**src/rtl/counter_mod_k_updown_mode.sv**
```systemverilog
// Modulo-k up/down counter with WRAP, SATURATE and ONE-SHOT modes, registered tc/done.
// Optional wrap-event counter port o_wraps when COUNTER_MOD_K_WRAP_CNT_EN is defined.
module counter_mod_k_updown_mode #(
    parameter int unsigned N = 8
`ifdef COUNTER_MOD_K_WRAP_CNT_EN
    ,
    parameter int unsigned WRAP_W = 8
`endif
) (
    input  logic         i_clk,
    input  logic         i_reset,
    input  logic         i_clr,
    input  logic         i_load,
    input  logic [N-1:0] i_load_val,
    input  logic         i_en,
    input  logic         i_dir,
    input  logic [1:0]   i_mode,
    input  logic [N-1:0] i_k,
    output logic [N-1:0] o_count,
    output logic         o_tc,
    output logic         o_done
`ifdef COUNTER_MOD_K_WRAP_CNT_EN
    ,
    output logic [WRAP_W-1:0] o_wraps
`endif
);

    typedef enum logic {
        ST_RUN  = 1'b0,
        ST_DONE = 1'b1
    } state_t;

    localparam logic [1:0] MODE_SAT     = 2'b01;
    localparam logic [1:0] MODE_ONESHOT = 2'b10;

    state_t       state_q, state_d;
    logic [N-1:0] count_d;
    logic         tc_d;
    logic         done_d;
    logic [N-1:0] km1;
    logic         at_term;

    // k = 0 naturally wraps to all-ones, giving the full 2^N range
    assign km1     = N'(i_k - N'(1));
    assign at_term = i_dir ? (o_count >= km1) : (o_count == '0);

    always_ff @(posedge i_clk or posedge i_reset) begin
        if (i_reset) begin
            state_q <= ST_RUN;
            o_count <= '0;
            o_tc    <= 1'b0;
            o_done  <= 1'b0;
        end else begin
            state_q <= state_d;
            o_count <= count_d;
            o_tc    <= tc_d;
            o_done  <= done_d;
        end
    end

    // Next-state: clear > load > count; DONE only left via clr/load or mode change
    always_comb begin
        state_d = state_q;
        count_d = o_count;
        tc_d    = 1'b0;
        done_d  = o_done;
        if (i_clr) begin
            count_d = i_dir ? '0 : km1;
            state_d = ST_RUN;
            done_d  = 1'b0;
        end else if (i_load) begin
            count_d = (i_load_val > km1) ? km1 : i_load_val;
            state_d = ST_RUN;
            done_d  = 1'b0;
        end else begin
            case (state_q)
                ST_RUN: begin
                    if (i_en) begin
                        if (!at_term) begin
                            count_d = i_dir ? N'(o_count + N'(1)) : N'(o_count - N'(1));
                        end else if (i_mode == MODE_SAT) begin
                            count_d = o_count;
                        end else if (i_mode == MODE_ONESHOT) begin
                            state_d = ST_DONE;
                            done_d  = 1'b1;
                            tc_d    = 1'b1;
                        end else begin
                            count_d = i_dir ? '0 : km1;
                            tc_d    = 1'b1;
                        end
                    end
                end
                ST_DONE: begin
                    if (i_mode != MODE_ONESHOT) begin
                        state_d = ST_RUN;
                        done_d  = 1'b0;
                    end
                end
                default: begin
                    state_d = ST_RUN;
                    done_d  = 1'b0;
                end
            endcase
        end
    end

`ifdef COUNTER_MOD_K_WRAP_CNT_EN
    // Saturating count of terminal-count events; load does not clear it
    always_ff @(posedge i_clk or posedge i_reset) begin
        if (i_reset) begin
            o_wraps <= '0;
        end else if (i_clr) begin
            o_wraps <= '0;
        end else if (tc_d && (o_wraps != '1)) begin
            o_wraps <= WRAP_W'(o_wraps + WRAP_W'(1));
        end
    end
`endif

endmodule

```
**config.mk**
```make
export PLATFORM = asap7
export DESIGN_NAME = counter_mod_k_updown_mode
export DESIGN_NICKNAME = d
export VERILOG_FILES = /design/src/rtl/counter_mod_k_updown_mode.sv
export SDC_FILE = /design/constraint.sdc
export NUM_CORES = 1
export LEC_CHECK = 0
export BUFFER_PORTS_ARGS = -buffer_cell BUFx3_ASAP7_75t_R
export CAP_MARGIN = 20
export CORE_ASPECT_RATIO = 0.9
export CORE_UTILIZATION = 64
export CORNER = TC
export CTS_BUF_LIST = BUFx4_ASAP7_75t_R BUFx8_ASAP7_75t_R BUFx16f_ASAP7_75t_R
export DETAILED_ROUTE_END_ITERATION = 10
export PLACE_DENSITY = 0.88
export SETUP_SLACK_MARGIN = 15.0
export SYNTH_ARGS = -nofsm -noshare
export SYNTH_HDL_FRONTEND = slang
export SYNTH_SLANG_ARGS = --single-unit
```
**constraint.sdc**
```tcl
# times in ps, capacitances in fF
create_clock -name i_clk -period 747 [get_ports i_clk]
set_clock_uncertainty 10 [all_clocks]
set_input_delay 74.7 -clock i_clk [delete_from_list [all_inputs] [get_ports i_clk]]
set_output_delay 74.7 -clock i_clk [all_outputs]
set_load 1 [all_outputs]
```
* Word level (Yosys, flattened, before mapping)
Cells that the tools add are included. Widths: inputs -> output; s select.
Operators by class: muxes and demuxes 33, equal/unequal tests 11, reductions and logical operators 4, order comparisons 2, bitwise gates (word level) 1, $add $sub $neg 3
Operator list (number):
- $mux 8 | 10
- $ne 4x4->1 const B | 6
- $mux 1 | 21
- $sub 8x1->8 const B | 2
- $add 8x1->8 const B | 1
- $ge 8x8->1 | 1
- $gt 8x8->1 | 1
- $logic_not 8->1 | 1
- $reduce_and 5->1 | 1
- $ne 4x3->1 const B | 1
- $pmux 1 s2 | 2
- $reduce_and 4->1 | 1
- $ne 3x3->1 const B | 1
- $reduce_bool 3->1 | 1
- $eq 2x1->1 const B | 1
- $eq 2x2->1 const B | 1
- $ne 2x2->1 const B | 1
- $not 1->1 | 1
Storage, ports and cells: input bits 24, register bits after elaboration 11, word-level logic and storage cells 58

* Longest topological paths before layout
Gate-level depths: netlist (run 1).
depth after elaboration 9, depth in mapped cells 12, gate-level depth less buffers 9

* Worst setup path before layout (run 1)
No wires, ideal clock.
path kind input port to flip-flop, from in i_k[4], to reg o_count[0], path slack 320.3 ps, arrival 397.9 ps, stages on the path 12, path buffers 4, library setup time 18.8 ps, path through BUFx6f -> OR5x1 -> BUFx6f -> BUFx12f -> OR3x1 -> AO21x1 -> AO21x1 -> OA21x2 -> BUFx6f -> OAI22x1 -> AO21x1 -> OA22x2
On the way: word-level cells in the longest chain between the ends 8
Ends and longest elaborated chain:
- start: declaration | RTL line 18 | input logic [N-1:0] i_k,
- $sub 8x1->8 (*) | RTL line 44 | assign km1 = N'(i_k - N'(1));
- $ge 8x8->1 | RTL line 45 | assign at_term = i_dir ? (o_count >= km1) : (o_count == '0);
- $mux 1 | RTL line 45
- $mux 8 | RTL line 79 | if (!at_term) begin
- $mux 8 | RTL line 78 | if (i_en) begin
- $mux 8 | RTL line 76 | case (state_q)
- $mux 8 | RTL line 71 | end else if (i_load) begin
- $mux 8 | RTL line 67 | if (i_clr) begin
- end signal: assignment | RTL line 55 | o_count <= count_d;
- end: declaration | RTL line 19 | output logic [N-1:0] o_count,
Mark *: on every way between the ends. The rest lies on a longest branch, timed or not. The select of a mux whose other input is x is not followed. A chain may end at the register's enable or synchronous reset.

* Worst setup path in the final report (run 1)
from reg o_count[3], to reg o_count[6]
On the way: word-level cells in the longest chain between the ends 7
Ends and longest elaborated chain:
- $sub 8x1->8 (tied with other cells) | RTL line 80 | count_d = i_dir ? N'(o_count + N'(1)) : N'(o_count - N'(1));
- $mux 8 / $mux 1 (equally long branches) | RTL line 80, 45
- $mux 8 | RTL line 79
- $mux 8 | RTL line 78
- $mux 8 | RTL line 76
- $mux 8 | RTL line 71
- $mux 8 | RTL line 67
Several ways; a longest one is shown, not always the timed one. The select of a mux whose other input is x is not followed.

==> impl_metrics.csv, run 1 <==
group,metric,value,unit
synthesis,synthXorXnorAreaFrac,0.115,
placed_design,globalplace.congestion,0.537,
timing,tightest_slew,130,ps
route,routed_wl,689,um
clock_tree,cts_max_path_buffers,2,
global_routing,grt_max_degree,17,
timing,post-route-min-period,444,ps
setup_path,slowest_delay,95,ps
final_layout,multi_input_area,25.4,um2
timing,setup_violations,0,
setup_path,worst_setup_path_end_kind,"register",
power,powerDensity,2870,mW/mm2
route,drcViolationCount,0,
final_layout,final_area,36.3,um2
setup_path,r2r_setup_slack,303,ps
final_layout,antenna-diode-count,0,
floorplanning,die_y,8.85,um
power,ir_worst_vdd,0.000608,V
final_layout,drive_above_1_share,0.420,
synthesis,syn_area,33.3,um2
floorplanning,initial_utilization,0.653,
setup_path,worst_r2r_path_depth,8,
clock_tree,numClockSinks,11,
setup_path,path_cells,"AND3x1 -> AND3x1 -> AND3x1 -> NOR2x1 -> OR3x1 -> OAI22x1 -> AO21x1 -> OA22x2",
clock_tree,htreeDepth,1,
floorplanning,die_area,85.0,um2
final_layout,layout_commonest_cell,"INVx1",
final_layout,fillers,293,
setup_path,cp.arrival,466,ps
setup_path,critPathSlowestCell,"DFFASRHQNx1",
setup_path,cpMostUsedCell,"AND3x1",
final_layout,nets,343,
synthesis,yosysSeqAreaShare,0.125,
synthesis,synth_flop_cell,"DFFASRHQNx1",
route,first_pass_iters,3,
clock_tree,postCtsSetupRepairBufs,0,
synthesis,synth_cell_type_count,39,
global_routing,grt_pass1_vias,2489,
power,p_total,104,uW
route,wl_per_cell,1.88,um
setup_path,rr_endpoint,"o_count[6]",
timing,max_freq,2250,MHz
synthesis,ys_seq_elements,11,
synthesis,synth_comb_area_leader,"compound AO/OA/AOI/OAI gates",
floorplanning,io_pins,34,
setup_path,critPathLaunchType,"register",
placed_design,dpl.hpwl,559,um
route,vias,2792,
clock_tree,clock_latency,49,ps
route,via_per_inst,7.61,
clock_tree,cts_buffers,3,
placed_design,port_buffers,33,
floorplanning,rows,25,
setup_path,r2r_start,"o_count[3]",
clock_tree,cts_resized,0,
timing,fin_tns_setup,0,ps
setup_path,path_class,"reg2reg",
clock_tree,clk_pin_slew,17,ps
outcome,status,"complete, no violations",
synthesis,synth-compound-area-share,0.359,
run,drv_cap,0,
placed_design,placed_cell_area,35.9,um2
global_routing,grt_pass1_wl,1130,um
synthesis,synth-async-reset-ratio,1.00,
clock_tree,ctsHoldBuffers,0,
timing,hold_violations,0,
timing,rsz0062_at_grt,"false",
final_layout,syn_to_final_growth,8.83,%
timing,fin_crit_sh,0.595,
route,drt_iter0_markers,36,
final_layout,finish.utilization,0.711,
power,leakagePower,0.0262,uW
clock_tree,root_buffer,"BUFx4",
synthesis,synthAdderAreaFrac,0.0101,
final_layout,layout_common_cells,"INVx1, BUFx3, AO21x1, OA21x2, XNOR2x2",
synthesis,synth_simple_gate_area_frac,0.278,
floorplanning,die_w,9.61,um
setup_path,critical_path_required,768,ps
route,final_antenna_net_count,0,
global_routing,grt_usage,0.103,
floorplanning,coreArea,51.0,um2
synthesis,syn_inst,291,
timing,slew_violations,0,
synthesis,synth_area_per_cell,0.115,um2
final_layout,ff_latch_area,4.17,um2
clock_tree,cts_tree,"done",
setup_path,path_max_fanout,12,
synthesis,yosysWarnings,1,
global_routing,grt_remaining_overflow,0,
hold_path,hold_path_class,"in2async",
timing,max_slew_margin,0.594,
==> worst max path at each step <==
stage	start	end	slack (ps)	depth (start not counted)
5_1_grt	o_count[3]	o_count[6]	292	8
2_1_floorplan	i_k[4]	o_count[0]	320	12
3_3_place_gp	i_k[4]	o_count[2]	258	9
6_report	o_count[3]	o_count[6]	303	8
4_1_cts	i_k[4]	o_count[2]	306	9
3_5_place_dp	i_k[4]	o_count[2]	254	9
==> Yosys cell counts, types with 2 or more instances <==
| master | instances | area, um2 |
|---|---|---|
| BUFx6f | 7 | 1.02 |
| NOR2x1 | 8 | 0.700 |
| AND2x2 | 16 | 1.40 |
| OAI22x1 | 2 | 0.292 |
| NAND3x1 | 2 | 0.321 |
| NAND2x1 | 15 | 1.31 |
| AO32x1 | 2 | 0.233 |
| AND3x1 | 11 | 0.962 |
| INVx1 | 34 | 1.49 |
| AND5x1 | 2 | 0.233 |
| NOR3x1 | 4 | 0.642 |
| AO21x1 | 28 | 2.45 |
| AOI21x1 | 2 | 0.233 |
| OR5x1 | 2 | 0.233 |
| XOR2x2 | 5 | 0.802 |
| XNOR2x2 | 19 | 3.05 |
| OA21x2 | 21 | 2.14 |
| AOI211x1 | 4 | 0.700 |
| OA31x2 | 5 | 1.09 |
| AO22x1 | 2 | 0.262 |
| OR3x1 | 16 | 1.40 |
| OA211x2 | 17 | 1.98 |
| DFFASRHQNx1 | 11 | 4.17 |
| OAI21x1 | 7 | 0.816 |
| AO221x1 | 3 | 0.437 |
| OR2x2 | 6 | 0.525 |
| OR4x1 | 8 | 0.816 |
| AND4x1 | 7 | 0.714 |
| BUFx2 | 12 | 0.875 |
| OA22x2 | 4 | 0.583 |
==> final cells by class <==
| class | count | area share |
|---|---|---|
| clock buffers | 4 | 0.0112 |
| inverters | 34 | 0.0410 |
| multi-input cells | 224 | 0.700 |
| flip-flops and latches | 11 | 0.115 |
| well taps | 50 | 0.0402 |
| tie cells | 11 | 0.0133 |
| repair buffers | 33 | 0.0796 |
==> where the power goes <==
group	total (uW)	internal, uW	leakage (uW)	switching (uW)
combinational	65.4	36.1	0.0239	29.3
clock	15.8	9.56	0.000477	6.20
sequential	23.2	16.1	0.00181	7.02
==> metal layers <==
metal	global-route usage	up-vias	wire (um)
M1	-	1081	-
M5	0.0255	0	17
M4	0.0298	16	96
M3	0.211	224	339
M7	0	-	0
M6	0	0	0
M2	0.233	1471	235
==> metrics by stage <==
stage                     hold slack, ps  std cells  worst slack [ps]
after CTS                           34.2        367               306
after floorplan                     60.6        301               320
after global routing                35.3        367               292
after global placement              68.0        363               258
final                               33.3        367               303
after detailed placement            68.9        363               254
==> logic make-up (layout without fill, tap and decap cells) <==
| kind of cell | count (synthesis) | count (layout) |
|---|---|---|
| other | 1 | 11 |
| buffers and inverters | 55 | 71 |
| AND/OR/NAND/NOR | 97 | 97 |
| XOR/XNOR | 24 | 24 |
| flip-flops | 11 | 11 |
| AO/OA/AOI/OAI | 101 | 101 |
| adder cells (fa/ha/maj) | 2 | 2 |
==> critical path, delay by kind of cell (launching register included) <==
kind,cells,cell delay (ps)
AO/OA/AOI/OAI,3,103
flip-flops,1,95
AND/OR/NAND/NOR,5,216
==> flip-flops by register name, summed over array words and instances, names as in the netlist <==
register	cells
o_count	8
o_done	1
o_tc	1
state_q	1
Power figures use the tool's default switching activity.
==> inputs of run 2 (changes only) <==
CORE_UTILIZATION = 59   (was 64)
PLACE_DENSITY = 0.83   (was 0.88)
clock period = 410 ps   (was 747 ps; I/O delays follow)
==> run 2 against run 1 <==
Effect of this change:
- clock power grew 78%
- cell count rose by 6.8%
- clock-buffer cell count unchanged
- power up 93%
- core utilization down 1.6 points
- setup slack lost 270 ps
- combinational power rose by 110%
- critical path type unchanged
- sequential power increased by 53%
==> impl_metrics.csv, run 2 (synthesis gave the netlist of run 1 again) <==
group,metric,value,unit
floorplanning,coreArea,55.3,um2
timing,hold_violations,0,
floorplanning,initial_utilization,0.602,
placed_design,port_buffers,33,
global_routing,grt_remaining_overflow,0,
route,wl_per_cell,1.85,um
route,vias,2863,
timing,setup_violations,0,
final_layout,fin_cells,392,
route,routed_wl,724,um
setup_path,critPathLaunchType,"register",
final_layout,fillers,319,
global_routing,grt_usage,0.0976,
power,total_switching_power,79.7,uW
timing,max_slew_margin,0.686,
clock_tree,ctsHoldBuffers,0,
placed_design,globalplace.congestion,0.552,
power,pwr-share-comb,0.684,
final_layout,antenna-diode-count,0,
route,drt_iter0_markers,77,
placed_design,dpl.hpwl,600,um
setup_path,worst_setup_path_end_kind,"register",
final_layout,drive_above_1_share,0.459,
setup_path,slowest_delay,60,ps
final_layout,syn_to_final_growth,15.4,%
power,pwr-share-seq,0.176,
timing,fin_crit_sh,0.927,
route,first_pass_iters,4,
clock_tree,cts_tree,"done",
power,p_total,201,uW
clock_tree,cts_resized,0,
clock_tree,postCtsSetupRepairBufs,0,
floorplanning,die_w,9.92,um
route,drcViolationCount,0,
clock_tree,clock_latency,48,ps
setup_path,r2r_start,"o_count[1]",
clock_tree,htreeDepth,1,
setup_path,path_cells,"BUFx6f -> OR3x1 -> AO221x1 -> OA211x2 -> OA211x2 -> OA21x2 -> OAI22x1 -> AO21x1 -> OA22x2",
timing,post-route-min-period,380,ps
floorplanning,io_pins,34,
run,drv_cap,0,
floorplanning,die_y,9.13,um
setup_path,path_class,"reg2reg",
timing,setup_ws,30.0,ps
final_layout,layout_commonest_cell,"BUFx3",
final_layout,layout_common_cells,"BUFx3, INVx1, AO21x1, OA21x2, XNOR2x2",
power,powerDensity,5240,mW/mm2
route,via_per_inst,7.30,
setup_path,path_max_fanout,10,
hold_path,hold_path_class,"in2async",
floorplanning,die_area,90.6,um2
power,switching_share,0.396,
clock_tree,clk_pin_slew,16,ps
global_routing,grt_pass1_vias,2590,
setup_path,critPathSlowestCell,"DFFASRHQNx1",
setup_path,cpMostUsedCell,"OA211x2",
global_routing,grt_pass1_wl,1190,um
clock_tree,cts_max_path_buffers,2,
power,leakagePower,0.0293,uW
floorplanning,rows,26,
global_routing,grt_max_degree,16,
clock_tree,cts_buffers,3,
clock_tree,root_buffer,"BUFx4",
setup_path,setup.worst_path.start,"o_count[1]",
outcome,status,"complete, no violations",
timing,max_freq,2630,MHz
setup_path,cp.arrival,403,ps
power,ir_worst_vdd,0.00113,V
final_layout,largest_reg_flops,8,
placed_design,pre_cts_slack,10.5,ps
timing,fin_tns_setup,0,ps
clock_tree,numClockSinks,11,
final_layout,nets,366,
final_layout,top_register,"o_count",
timing,slew_violations,0,
timing,rsz0062_at_grt,"false",
route,final_antenna_net_count,0,
power,power.share.clock,0.140,
timing,tightest_slew,100,ps
setup_path,critical_path_required,433,ps
placed_design,placed_cells,386,
power,internal_power,122,uW
[run 2: stage by stage]
stage / hold slack (ps) / utilization / instance area, um2
2_1_floorplan: 32.6 / - / 33.8
3_3_place_gp: 52.6 / 0.683 / 37.8
3_5_place_dp: 53.2 / 0.683 / 37.8
4_1_cts: 0.704 / 0.690 / 38.2
5_1_grt: 1.53 / 0.695 / 38.5
6_report: 0.433 / 0.695 / 38.5
[run 2: final timing paths]
check,to,slack (ps),cells after the start
max,o_count[0],30,9
min,state_q,0.4,2
max reg2reg,o_count[0],30,9
min reg2reg,o_count[5],68,2
max in group asynchronous,o_count[2],370,2
min in group i_clk,state_q,3,2
[run 2: metal layers]
layer	GRT usage	wire length (um)	up-vias
M7	0	0	-
M6	0	0	0
M5	0.0220	15	0
M4	0.0197	72	17
M3	0.196	365	170
M2	0.233	271	1549
M1	-	-	1127
[run 2: final cells by class]
cell class / count / area (um2) / area share
clock buffers: 4 / 0.408 / 0.0106
inverters: 34 / 1.49 / 0.0387
multi-input cells: 224 / 25.4 / 0.660
flip-flops and latches: 11 / 4.17 / 0.108
well taps: 52 / 1.52 / 0.0394
tie cells: 11 / 0.481 / 0.0125
repair buffers: 56 / 5.02 / 0.130
[run 2: worst max-delay path, delay by kind of cell (launching register included)]
family / cells / cell delay, ps
AO/OA/AOI/OAI: 7 / 236
buffers and inverters: 1 / 26
flip-flops: 1 / 60
AND/OR/NAND/NOR: 1 / 29
[run 2: power groups by stage]
stage,registers (uW),logic [uW],clock network (uW)
after floorplan,33.3,110,0
after global placement,37.9,131,0
after detailed placement,38.1,132,0
after CTS,37.6,132,28.0
after global routing,35.7,143,29.1
final,35.5,138,28.2
==> inputs of run 3 (changes only) <==
GPL_TIMING_DRIVEN = 0   (was default)
==> run 3 against run 2 <==
Effect of this change:
- the flow now finishes with violations (negative hold slack)
- critical endpoint is now o_count[7]
- via count fell by 1.3%
- largest power group unchanged
- fmax fell by 2.5%
- sequential share of layout area fell by 0.16 points
- global-route usage fell by 0.39 points
==> impl_metrics.csv, run 3 (synthesis gave the netlist of run 1 again) <==
group,metric,value,unit
power,ir_worst_vdd,0.00115,V
placed_design,placed_cell_area,37.8,um2
floorplanning,io_pins,34,
floorplanning,die_area,90.6,um2
route,routed_wl,695,um
run,drv_cap,0,
final_layout,nets,366,
floorplanning,die_y,9.13,um
global_routing,grt_usage,0.0937,
final_layout,drive_above_1_share,0.462,
global_routing,grt_remaining_overflow,0,
placed_design,placed_cells,382,
placed_design,dpl.hpwl,563,um
timing,rsz0062_at_grt,"true",
timing,slew_violations,0,
timing,fin_crit_sh,0.951,
global_routing,use_m2,0.216,
placed_design,globalplace.congestion,0.560,
setup_path,cp.arrival,411,ps
final_layout,layout_commonest_cell,"BUFx3",
placed_design,pre_cts_slack,-14.9,ps
final_layout,final_area,39.1,um2
global_routing,grt_pass1_vias,2559,
clock_tree,cts_buffers,3,
global_routing,grt_pass1_wl,1140,um
route,first_pass_iters,3,
global_routing,m4_usage,0.0274,
power,p_total,202,uW
timing,post-route-min-period,390,ps
timing,setup_violations,0,
setup_path,worst_setup_path_end_kind,"register",
setup_path,critical_path_required,431,ps
timing,setup_ws,20.1,ps
global_routing,busiest_layer,"M2",
final_layout,antenna-diode-count,0,
clock_tree,cts_max_path_buffers,2,
outcome,violations,"negative hold slack",
power,leakagePower,0.0307,uW
global_routing,grt_max_degree,12,
route,final_antenna_net_count,0,
timing,hold_slack,-0.488,ps
global_routing,grt.m3_usage,0.187,
floorplanning,rows,26,
final_layout,largest_reg_flops,8,
timing,tightest_slew,87.9,ps
outcome,status,"complete, but fails checks",
clock_tree,clk_pin_slew,15,ps
clock_tree,numClockSinks,11,
clock_tree,root_buffer,"BUFx4",
route,wl_per_cell,1.77,um
final_layout,fin_cells,392,
route,drcViolationCount,0,
floorplanning,initial_utilization,0.602,
route,via_per_inst,7.21,
setup_path,path_max_fanout,10,
setup_path,path_class,"reg2reg",
timing,hold_violations,11,
clock_tree,htreeDepth,1,
final_layout,syn_to_final_growth,17.1,%
placed_design,port_buffers,29,
timing,max_slew_margin,0.725,
final_layout,top_register,"o_count",
clock_tree,cts_tree,"done",
floorplanning,die_w,9.92,um
floorplanning,coreArea,55.3,um2
clock_tree,clock_latency,48,ps
timing,max_freq,2560,MHz
final_layout,layout_common_cells,"BUFx3, INVx1, AO21x1, OA21x2, XNOR2x2",
power,powerDensity,5180,mW/mm2
route,vias,2825,
clock_tree,ctsHoldBuffers,0,
route,drt_iter0_markers,76,
hold_path,hold_path_class,"in2async",
setup_path,critPathLaunchType,"register",
[run 3: cell types whose count changed in the layout (fill, tap and decap cells not counted)]
cell / delta
AND3x2: +1
AND3x1: -1
BUFx6f: +9
BUFx2: +9
BUFx3: -19
BUFx12f: +1
[run 3: path summary, 6_finish.rpt]
check	end	slack (ps)	depth (start not counted)	start
min	o_count[6]	-0.5	2	i_reset
min reg2reg	o_count[5]	68	1	o_count[5]
max reg2reg	o_count[7]	20	10	o_count[3]
max in group asynchronous	o_count[3]	372	2	i_reset
max	o_count[7]	20	10	o_count[3]
min in group i_clk	state_q	3	2	i_mode[1]
[run 3: layout make-up]
class                      count  area, um2
buffer                        21       2.41
clock buffer                   4      0.408
fill                         337       16.3
inverter                      34       1.49
multi-input combinational    224       25.4
sequential                    11       4.17
tap                           52       1.52
tie                           11      0.481
timing repair buffer          35       3.18
[run 3: per-layer routing]
| layer | wire length [um] | part of all wire | vias up |
|---|---|---|---|
| M7 | 0 | 0 | - |
| M6 | 0 | 0 | 0 |
| M5 | 17 | 0.024 | 0 |
| M4 | 79 | 0.11 | 19 |
| M3 | 337 | 0.48 | 193 |
| M2 | 260 | 0.37 | 1486 |
| M1 | - | - | 1127 |
[run 3: timing repair]
| action | 4_1_cts | 5_1_grt |
|---|---|---|
| gates resized for setup | 3 | 3 |
| setup buffers | 4 | 2 |
| pin swaps | 1 | 0 |
| endpoints found under the hold margin | 0 | 0 |
| setup endpoints to repair | 8 | 5 |
[run 3: per-stage QoR]
stage | util | setup TNS [ps]
finish | 0.706 | 0
global route | 0.706 | 0
CTS | 0.700 | 0
detailed placement | 0.684 | -87.5
global placement | 0.684 | -82.1
floorplan | - | 0
[run 3: worst max-delay path: stages, from the launching register on]
cell,delay [ps]
DFFASRHQNx1,70
BUFx6f,28
AND3x1,29
AND3x1,33
AND3x2,39
NOR2x1,21
BUFx3,34
OR4x1,42
NAND2x1,15
OA21x2,23
OA31x2,25
[run 3: report_power, final]
group | leakage (uW) | switching (uW) | internal (uW)
Clock | 0.000477 | 10.3 | 17.4
Sequential | 0.00181 | 3.27 | 29.4
Combinational | 0.0284 | 65.6 | 76.3
